`config.mk`:
```
export PLATFORM = asap7
export DESIGN_NAME = mem_lat_pipe
export DESIGN_NICKNAME = d
export VERILOG_FILES = /design/src/rtl/mem_rw_model_lat_pipe.sv
export SDC_FILE = /design/constraint.sdc
export NUM_CORES = 1
export LEC_CHECK = 0
export BUFFER_PORTS_ARGS = -buffer_cell BUFx2_ASAP7_75t_R
export CAP_MARGIN = 20
export CORE_ASPECT_RATIO = 1.1
export CORE_MARGIN = 2
export CORE_UTILIZATION = 40
export CORNER = BC
export DETAILED_ROUTE_END_ITERATION = 16
export PLACE_DENSITY = 0.76
export SLEW_MARGIN = 20
export SYNTH_ARGS = -nofsm -noshare
export SYNTH_HDL_FRONTEND = slang
export SYNTH_SLANG_ARGS = --single-unit
```
`constraint.sdc`:
```
# times in ps, capacitances in fF
create_clock -name clk -period 80 [get_ports clk]
set_input_delay 0 -clock clk [delete_from_list [all_inputs] [get_ports clk]]
set_output_delay 0 -clock clk [all_outputs]
set_load 1 [all_outputs]
```
`src/rtl/mem_rw_model_lat_pipe.sv`:
```
// Fixed-depth shift register carrying read responses from the acceptance edge to
// the output; a synchronous flush drops everything in flight.
module mem_lat_pipe #(
  parameter int W       = 35,
  parameter int LATENCY = 1
) (
  input  logic         clk,
  input  logic         rst,
  input  logic [W-1:0] i_d,
  output logic [W-1:0] o_d
);

  logic [W-1:0] r_stage [LATENCY];

  always_ff @(posedge clk) begin
    if (rst) begin
      for (int i = 0; i < LATENCY; i++) r_stage[i] <= '0;
    end else begin
      r_stage[0] <= i_d;
      for (int i = 1; i < LATENCY; i++) r_stage[i] <= r_stage[i-1];
    end
  end

  assign o_d = r_stage[LATENCY-1];

endmodule

```
==> results of run 1 <==
cell usage after synthesis, drive strengths merged:
cell,count
INV,36
AND2,35
BUF,3
DFFHQN,35
power by group through the flow:
stage          logic (W)  clock network (W)  registers, W
6_report        0.000313           0.000407      0.000687
5_1_grt         0.000326           0.000429      0.000688
4_1_cts         0.000306           0.000413      0.000686
3_5_place_dp    0.000185                  0      0.000710
3_3_place_gp    0.000183                  0      0.000710
2_1_floorplan   0.000109                  0      0.000709
logic make-up after synthesis:
kind of cell	after synthesis	synth area share (%)
flip-flops	35	58.5
AND/OR/NAND/NOR	35	27.6
buffers and inverters	39	13.9
stage by stage:
| stage | utilization (%) | setup WS, ps | setup TNS, ps | area [sq um] |
|---|---|---|---|---|
| after floorplan | - | 28.6 | 0 | 17.4 |
| after global placement | 55.5 | 0.419 | 0 | 23.3 |
| after detailed placement | 55.5 | 0.224 | 0 | 23.3 |
| after CTS | 76.3 | -16.9 | -536 | 32.0 |
| after global routing | 76.8 | -21.4 | -665 | 32.2 |
| final | 76.8 | -16.9 | -504 | 32.2 |
worst min-delay path by stage:
stage / start / to / slack (ps) / depth (start not counted)
6_report: i_d[2] / r_stage[0][2] / 7 / 5
5_1_grt: i_d[11] / r_stage[0][11] / 5 / 5
4_1_cts: i_d[33] / r_stage[0][33] / -27 / 2
3_5_place_dp: i_d[19] / r_stage[0][19] / 13 / 2
3_3_place_gp: i_d[19] / r_stage[0][19] / 13 / 2
2_1_floorplan: i_d[10] / r_stage[0][10] / 1 / 1
metal layers:
| layer | GRT usage [%] | up-vias |
|---|---|---|
| M1 | - | 647 |
| M2 | 7.93 | 689 |
| M3 | 11.2 | 95 |
| M4 | 4.09 | 40 |
| M5 | 2.42 | 0 |
| M6 | 0 | 0 |
| M7 | 0 | - |
cell type report:
type	instances	area (sq um)
multi-input cells	35	4.81
inverters	36	1.63
fillers	176	9.72
repair buffers	176	13.3
clock buffers	8	0.744
well taps	50	1.46
flip-flops and latches	35	10.2
timing repair:
action	CTS	global route
gates resized for setup	35	0
setup endpoints to repair	35	35
hold buffers	102	3
endpoints found under the hold margin	35	1
==> impl_metrics.csv, run 1 <==
group,metric,value,unit
timing,slew_viol_final,0,
critical_path,slowest_delay,40,ps
yosys,synthCells,109,
pwr,clockPowerShare,29.0,%
pwr,power,0.00141,W
pwr,leakage,21.2,nW
hold_path,min_path_type,"input pin to flip-flop",
timing,rsz0062_at_grt,"yes",
layout,final_cell_mix,"BUFx2, INVx1, BUFx3, DFFHQNx1, AND2x4",
pwr,peakVddDrop,9.03,mV
global_routing,overflow,0,
layout,fin_cells,340,
timing,max-slew-margin-rel,80.1,%
timing,fmax,10.3,GHz
cts,clock_sinks,35,
drt,vias,1471,
layout,top_regs,"r_stage: 35 flops",
layout,largest_reg_flops,35,
critical_path,worstPathArrival,97,ps
floorplanning,die_w,10.3,um
floorplanning,rows,25,
cts,cts_setup_buffers,0,
yosys,yosysUniqueCellTypes,6,
critical_path,crit_path_start_kind,"flip-flop",
yosys,yosys_warnings,1,
critical_path,required,80,ps
drt,avgViaCountPerCell,4.33,
drt,ant_nets,0,
yosys,syn_area,17.4,sq um
layout,top_register,"r_stage",
timing,hold_viol,0,
outcome,status,"complete, but fails checks",
timing,fin_crit_sh,121,%
outcome,violations,"setup timing",
pwr,power_frac_comb,22.3,%
floorplanning,initial_core_util,41.6,%
placement,port_buffers,71,
pwr,switchingPower,0.000316,W
placement,gp_congestion,0.513,
global_routing,first_global_vias,1637,
cts,cts_tree,"done",
cts,root_buffer,"BUFx2",
floorplanning,pin_count,72,
global_routing,grt_max_degree,36,
critical_path,endpoint,"o_d[1]",
critical_path,path_depth,2,
cts,cts_inserted_buffers,5,
pwr,intPower,0.00109,W
drt,wl_m2,152,um
critical_path,end_kind,"output port",
yosys,ys_seq_area_share,58.5,%
timing,whs,7.23,ps
drt,routed-wl-m3,224,um
drt,drc,0,
yosys,syn_nets,146,
pwr,switching_share,22.4,%
drt,wire_per_inst,1.37,um
timing,worst_slack,-16.9,ps
timing,worst_pin_slew,63.6,ps
critical_path,cpMaxStageDelayCell,"DFFHQNx1",
pwr,seqPwrFrac,48.8,%
yosys,yosys.area.top_type_share,58.5,%
cts,path_clk_slew,24,ps
drt,first_pass_iters,4,
layout,nets,326,
layout,layout_commonest_cell,"BUFx2",
flow_run,cap_violations,0,
floorplanning,die_area,112,sq um
timing,fin_crit,96.9,ps
drt,wl_m4,56,um
placement,dpl.cell_count,227,
critical_path,critPathLaunch,"r_stage[0][1]",
drt,wirelength,467,um
global_routing,grtUsageTotal,5.24,%
pwr,p_per_area,43700,mW/mm^2
layout,syn2layout_area_growth,84.6,%
placement,hpwl,291,um
critical_path,path_delay_family,"flip-flops",
floorplanning,die_y,10.9,um
yosys,yosysTopAreaCell,"DFFHQNx1",
yosys,syn_area_per_cell,0.160,sq um
critical_path,cp_max_fo,1,
cts,clockBufferDepth,2,
global_routing,grt_first_pass_wirelength,750,um
floorplanning,core,41.9,sq um
layout,drive_gt1_share,75.9,%
drt,top_layer,"M5",
layout,diodes,0,
yosys,synth_area_leaders,"DFFHQNx1, AND2x4, INVx1, BUFx12f, AND2x2",
critical_path,crit_path_cell_trace,"INVx1, BUFx3",
yosys,yosys_register_bits,35,
critical_path,critical_path_class,"flip-flop to output port",
critical_path,path_buf_inv,2,
cts,htreeDepth,2,
timing,setup_viol,35,
drt,drt_iter0_drc,4,
(Power assumes the default switching activity.)
==> run 2: changes to the inputs <==
Settings changed: BUFFER_PORTS_ARGS -buffer_cell BUFx2_ASAP7_75t_R to unset, DONT_BUFFER_PORTS set to 1, PLACE_DENSITY 0.76 to 0.61.
==> run 2 against run 1 <==
The run still ends with setup timing unresolved; routed wire length grew 2.4%; global-route usage shrank 0.63 points; first-iteration DRC count grew to 2.5 times the previous value; clock-buffer cell count is the same; sequential share of layout area grew 2.6 points; sequential cell count is the same; hold slack lost 0.44 ps.
==> impl_metrics.csv, run 2 (synthesized netlist as in run 1, its figures left out) <==
group,metric,value,unit
layout,drive_gt1_share,73.5,%
floorplanning,pin_count,72,
global_routing,grt_max_degree,36,
critical_path,path_buf_inv,1,
cts,clock_sinks,35,
cts,cts_tree,"done",
drt,ant_nets,0,
timing,fin_crit_sh,110,%
hold_path,worstHoldStart,"i_d[14]",
layout,syn2layout_area_growth,70.8,%
hold_path,whs_path_depth,5,
pwr,leakage,19.2,nW
layout,top_regs,"r_stage: 35 flops",
cts,root_buffer,"BUFx2",
placement,dpl.cell_count,156,
layout,layout_commonest_cell,"BUFx2",
timing,rsz0062_at_grt,"yes",
cts,post_cts_resized,0,
global_routing,overflow,0,
layout,n_fill_cell,197,
critical_path,cp_max_fo,1,
critical_path,cpMaxStageDelayCell,"DFFHQNx1",
floorplanning,die_y,10.9,um
drt,drc,0,
timing,fin_crit,87.7,ps
timing,fmax,11.4,GHz
drt,avgViaCountPerCell,4.48,
global_routing,grtUsageTotal,4.61,%
drt,vias,1408,
cts,cts_inserted_buffers,5,
critical_path,slowest_delay,40,ps
cts,clockBufferDepth,2,
layout,final_cell_mix,"BUFx2, INVx1, DFFHQNx1, AND2x4, AND2x2",
critical_path,path_delay_family,"flip-flops",
critical_path,required,80,ps
timing,worst_pin_slew,75.1,ps
timing,max-slew-margin-rel,76.5,%
critical_path,crit_path_cell_trace,"INVx1",
layout,nets,300,
pwr,peakVddDrop,10.8,mV
placement,hpwl,280,um
outcome,status,"complete, but fails checks",
layout,diodes,0,
floorplanning,rows,25,
layout,top_register,"r_stage",
hold_path,min_to,"r_stage[0][14]",
timing,worst_slack,-7.71,ps
critical_path,critical_path_class,"flip-flop to output port",
drt,drt_iter0_drc,10,
timing,whs,6.79,ps
critical_path,worstPathArrival,88,ps
global_routing,grt_first_pass_wirelength,632,um
drt,first_pass_iters,3,
pwr,p_per_area,45900,mW/mm^2
floorplanning,core,41.9,sq um
timing,slew_viol_final,0,
timing,setup_viol,35,
outcome,violations,"setup timing",
layout,largest_reg_flops,35,
placement,gp_congestion,0.516,
drt,wirelength,478,um
placement,port_buffers,0,
critical_path,end_kind,"output port",
flow_run,cap_violations,0,
hold_path,min_path_type,"input pin to flip-flop",
global_routing,first_global_vias,1273,
cts,cts_setup_buffers,0,
floorplanning,die_area,112,sq um
timing,hold_viol,0,
layout,fin_cells,314,
cts,path_clk_slew,24,ps
cts,htreeDepth,2,
layout,multi_input_area,4.81,sq um
floorplanning,die_w,10.3,um
floorplanning,initial_core_util,41.6,%
critical_path,crit_path_start_kind,"flip-flop",
layout,register_area,10.2,sq um
drt,wire_per_inst,1.52,um
[run 2: cell count changes in the layout (fill, tap and decap cells not counted)]
cell / change
BUFx3: -35
BUFx2: +9
[run 2: routing by layer]
layer  routed length, um  up-vias  GRT usage [%]
M5                    47        0           3.51
M6                     0        0              0
M4                    63       47           4.58
M3                   231       96           8.73
M7                     0        -              0
M1                     -      595              -
M2                   135      670           6.21
[run 2: metrics by stage]
stage | power [W] | setup slack, ps | instance area (sq um) | utilization (%) | TNS [ps]
2_1_floorplan | 0.000818 | 28.6 | 17.4 | - | 0
3_3_place_gp | 0.000812 | 17.9 | 18.1 | 43.2 | 0
3_5_place_dp | 0.000814 | 17.4 | 18.1 | 43.2 | 0
4_1_cts | 0.00132 | -6.79 | 26.2 | 62.5 | -169
5_1_grt | 0.00141 | -11.3 | 29.8 | 71.1 | -300
6_report | 0.00137 | -7.71 | 29.8 | 71.1 | -139
[run 2: what timing repair did]
item / CTS / global route
pin swaps: 0 / 0
setup endpoints to repair: 35 / 35
hold buffers: 101 / 49
endpoints found under the hold margin: 35 / 25
[run 2: worst max path at each step]
| stage | from | end | cells past startpoint |
|---|---|---|---|
| after detailed placement | rst | r_stage[0][33] | 2 |
| after floorplan | rst | r_stage[0][10] | 3 |
| after global placement | rst | r_stage[0][33] | 2 |
| after CTS | r_stage[0][26] | o_d[26] | 1 |
| final | r_stage[0][12] | o_d[12] | 1 |
| after global routing | r_stage[0][12] | o_d[12] | 1 |
[run 2: layout make-up]
cell class              instances  share of cell area (%)
repair buffers                150                    36.7
flip-flops and latches         35                    34.3
multi-input cells              35                    16.2
inverters                      36                    5.48
well taps                      50                    4.89
clock buffers                   8                    2.50
[run 2: power by group]
part	internal [W]	total [W]	leakage (nW)	switching, W
combinational	0.000181	0.000273	13.1	0.0000913
clock	0.000200	0.000408	0.533	0.000209
sequential	0.000677	0.000687	5.58	0.0000107
total	0.00106	0.00137	19.2	0.000311
==> run 3: changes to the inputs <==
Clock period 80 ps to 100 ps, I/O delays scaled along.
==> run 3 against run 2 <==
Sequential share of layout area stayed put; clock power shrank 20%; critical path depth stayed put; setup slack improved by 20 ps; routed wire length did not move; non-clock buffer count did not move; sequential power down 20%; hold slack hardly changed; critical path type unchanged; the run now ends clean; clock-buffer cell count stayed put; via count down 0.57%; final area is the same; utilization did not move.
==> impl_metrics.csv, run 3 (synthesized netlist as in run 1, its figures left out) <==
group,metric,value,unit
critical_path,path_buf_inv,1,
critical_path,cpMaxStageDelayCell,"DFFHQNx1",
critical_path,critical_path_class,"flip-flop to output port",
timing,worst_slack,12.2,ps
critical_path,path_delay_family,"flip-flops",
timing,fin_crit_sh,87.8,%
global_routing,first_global_vias,1273,
layout,layout_commonest_cell,"BUFx2",
timing,hold_viol,0,
cts,path_clk_slew,24,ps
cts,cts_tree,"done",
drt,vias,1400,
critical_path,worstPathArrival,88,ps
pwr,power,0.00110,W
cts,root_buffer,"BUFx2",
timing,finalSetupTns,0,ps
layout,diodes,0,
cts,cts_inserted_buffers,5,
timing,fmax,11.4,GHz
placement,pre_cts_slack,37.4,ps
floorplanning,core,41.9,sq um
drt,wire_per_inst,1.52,um
timing,setup_viol,0,
critical_path,crit_path_start_kind,"flip-flop",
flow_run,cap_violations,0,
timing,fin_crit,87.8,ps
floorplanning,die_area,112,sq um
floorplanning,pin_count,72,
drt,drc,0,
timing,max-slew-margin-rel,75.9,%
drt,first_pass_iters,3,
hold_path,worstHoldStart,"i_d[14]",
pwr,intPower,0.000846,W
layout,top_regs,"r_stage: 35 flops",
critical_path,slowest_delay,40,ps
floorplanning,die_y,10.9,um
layout,syn2layout_area_growth,70.8,%
layout,nets,300,
placement,port_buffers,0,
pwr,seqPwrFrac,50.2,%
drt,avgViaCountPerCell,4.46,
floorplanning,die_w,10.3,um
drt,drt_iter0_drc,10,
global_routing,overflow,0,
drt,ant_nets,0,
global_routing,grt_first_pass_wirelength,632,um
placement,gp_congestion,0.516,
timing,rsz0062_at_grt,"no",
pwr,clockPowerShare,29.8,%
floorplanning,initial_core_util,41.6,%
critical_path,required,100,ps
pwr,switching_share,22.7,%
layout,final_cell_mix,"BUFx2, INVx1, DFFHQNx1, AND2x4, AND2x2",
hold_path,min_path_type,"input pin to flip-flop",
timing,slew_viol_final,0,
layout,top_register,"r_stage",
pwr,power_frac_comb,19.9,%
placement,hpwl,280,um
global_routing,grt_max_degree,36,
layout,finalCoreUtilization,71.1,%
pwr,leakage,19.2,nW
critical_path,end_kind,"output port",
critical_path,cp_max_fo,1,
cts,clockBufferDepth,2,
cts,clock_sinks,35,
cts,cts_setup_buffers,0,
outcome,status,"complete, no violations",
floorplanning,rows,25,
pwr,p_per_area,36800,mW/mm^2
critical_path,crit_path_cell_trace,"INVx1",
cts,htreeDepth,2,
cts,post_cts_resized,0,
timing,worst_pin_slew,77.1,ps
hold_path,whs_path_depth,5,
drt,wirelength,478,um
layout,largest_reg_flops,35,
pwr,peakVddDrop,8.61,mV
global_routing,grtUsageTotal,4.61,%
cts,cts_hold_buffers,101,
pwr,switchingPower,0.000249,W
layout,drive_gt1_share,73.5,%
hold_path,min_to,"r_stage[0][14]",
run 3: cell counts in the layout (fill, tap and decap cells not counted):
No cell type changed its count.
run 3: layer usage:
metal	global-route usage, %	routed length (um)	up-vias
M1	-	-	595
M2	6.21	134	666
M3	8.73	232	92
M4	4.58	63	47
M5	3.51	47	0
M6	0	0	0
M7	0	0	-
run 3: stage by stage:
step                      instances  cell area, sq um  hold WS [ps]
after floorplan                 109              17.4          1.14
after global placement          156              18.1          1.28
after detailed placement        156              18.1          1.32
after CTS                       265              26.2         -17.1
after global routing            314              29.8          5.43
final                           314              29.8          6.83
run 3: worst max path at each step:
stage / from / to / slack, ps / cells past startpoint
floorplan: rst / r_stage[0][10] / 49 / 3
global placement: rst / r_stage[0][33] / 38 / 2
detailed placement: rst / r_stage[0][33] / 37 / 2
CTS: r_stage[0][26] / o_d[26] / 13 / 1
global route: r_stage[0][12] / o_d[12] / 9 / 1
finish: r_stage[0][12] / o_d[12] / 12 / 1
run 3: power by group through the flow:
stage | clock [W] | combinational, W | sequential (W)
after floorplan | 0 | 0.0000874 | 0.000567
after global placement | 0 | 0.0000820 | 0.000568
after detailed placement | 0 | 0.0000829 | 0.000568
after CTS | 0.000330 | 0.000173 | 0.000549
after global routing | 0.000345 | 0.000228 | 0.000551
final | 0.000327 | 0.000218 | 0.000550
run 3: cell type report:
type	instances	area (sq um)
Tap cell	50	1.46
Multi-Input combinational cell	35	4.81
Clock buffer	8	0.744
Sequential cell	35	10.2
Timing Repair Buffer	150	10.9
Inverter	36	1.63
Fill cell	199	12.1
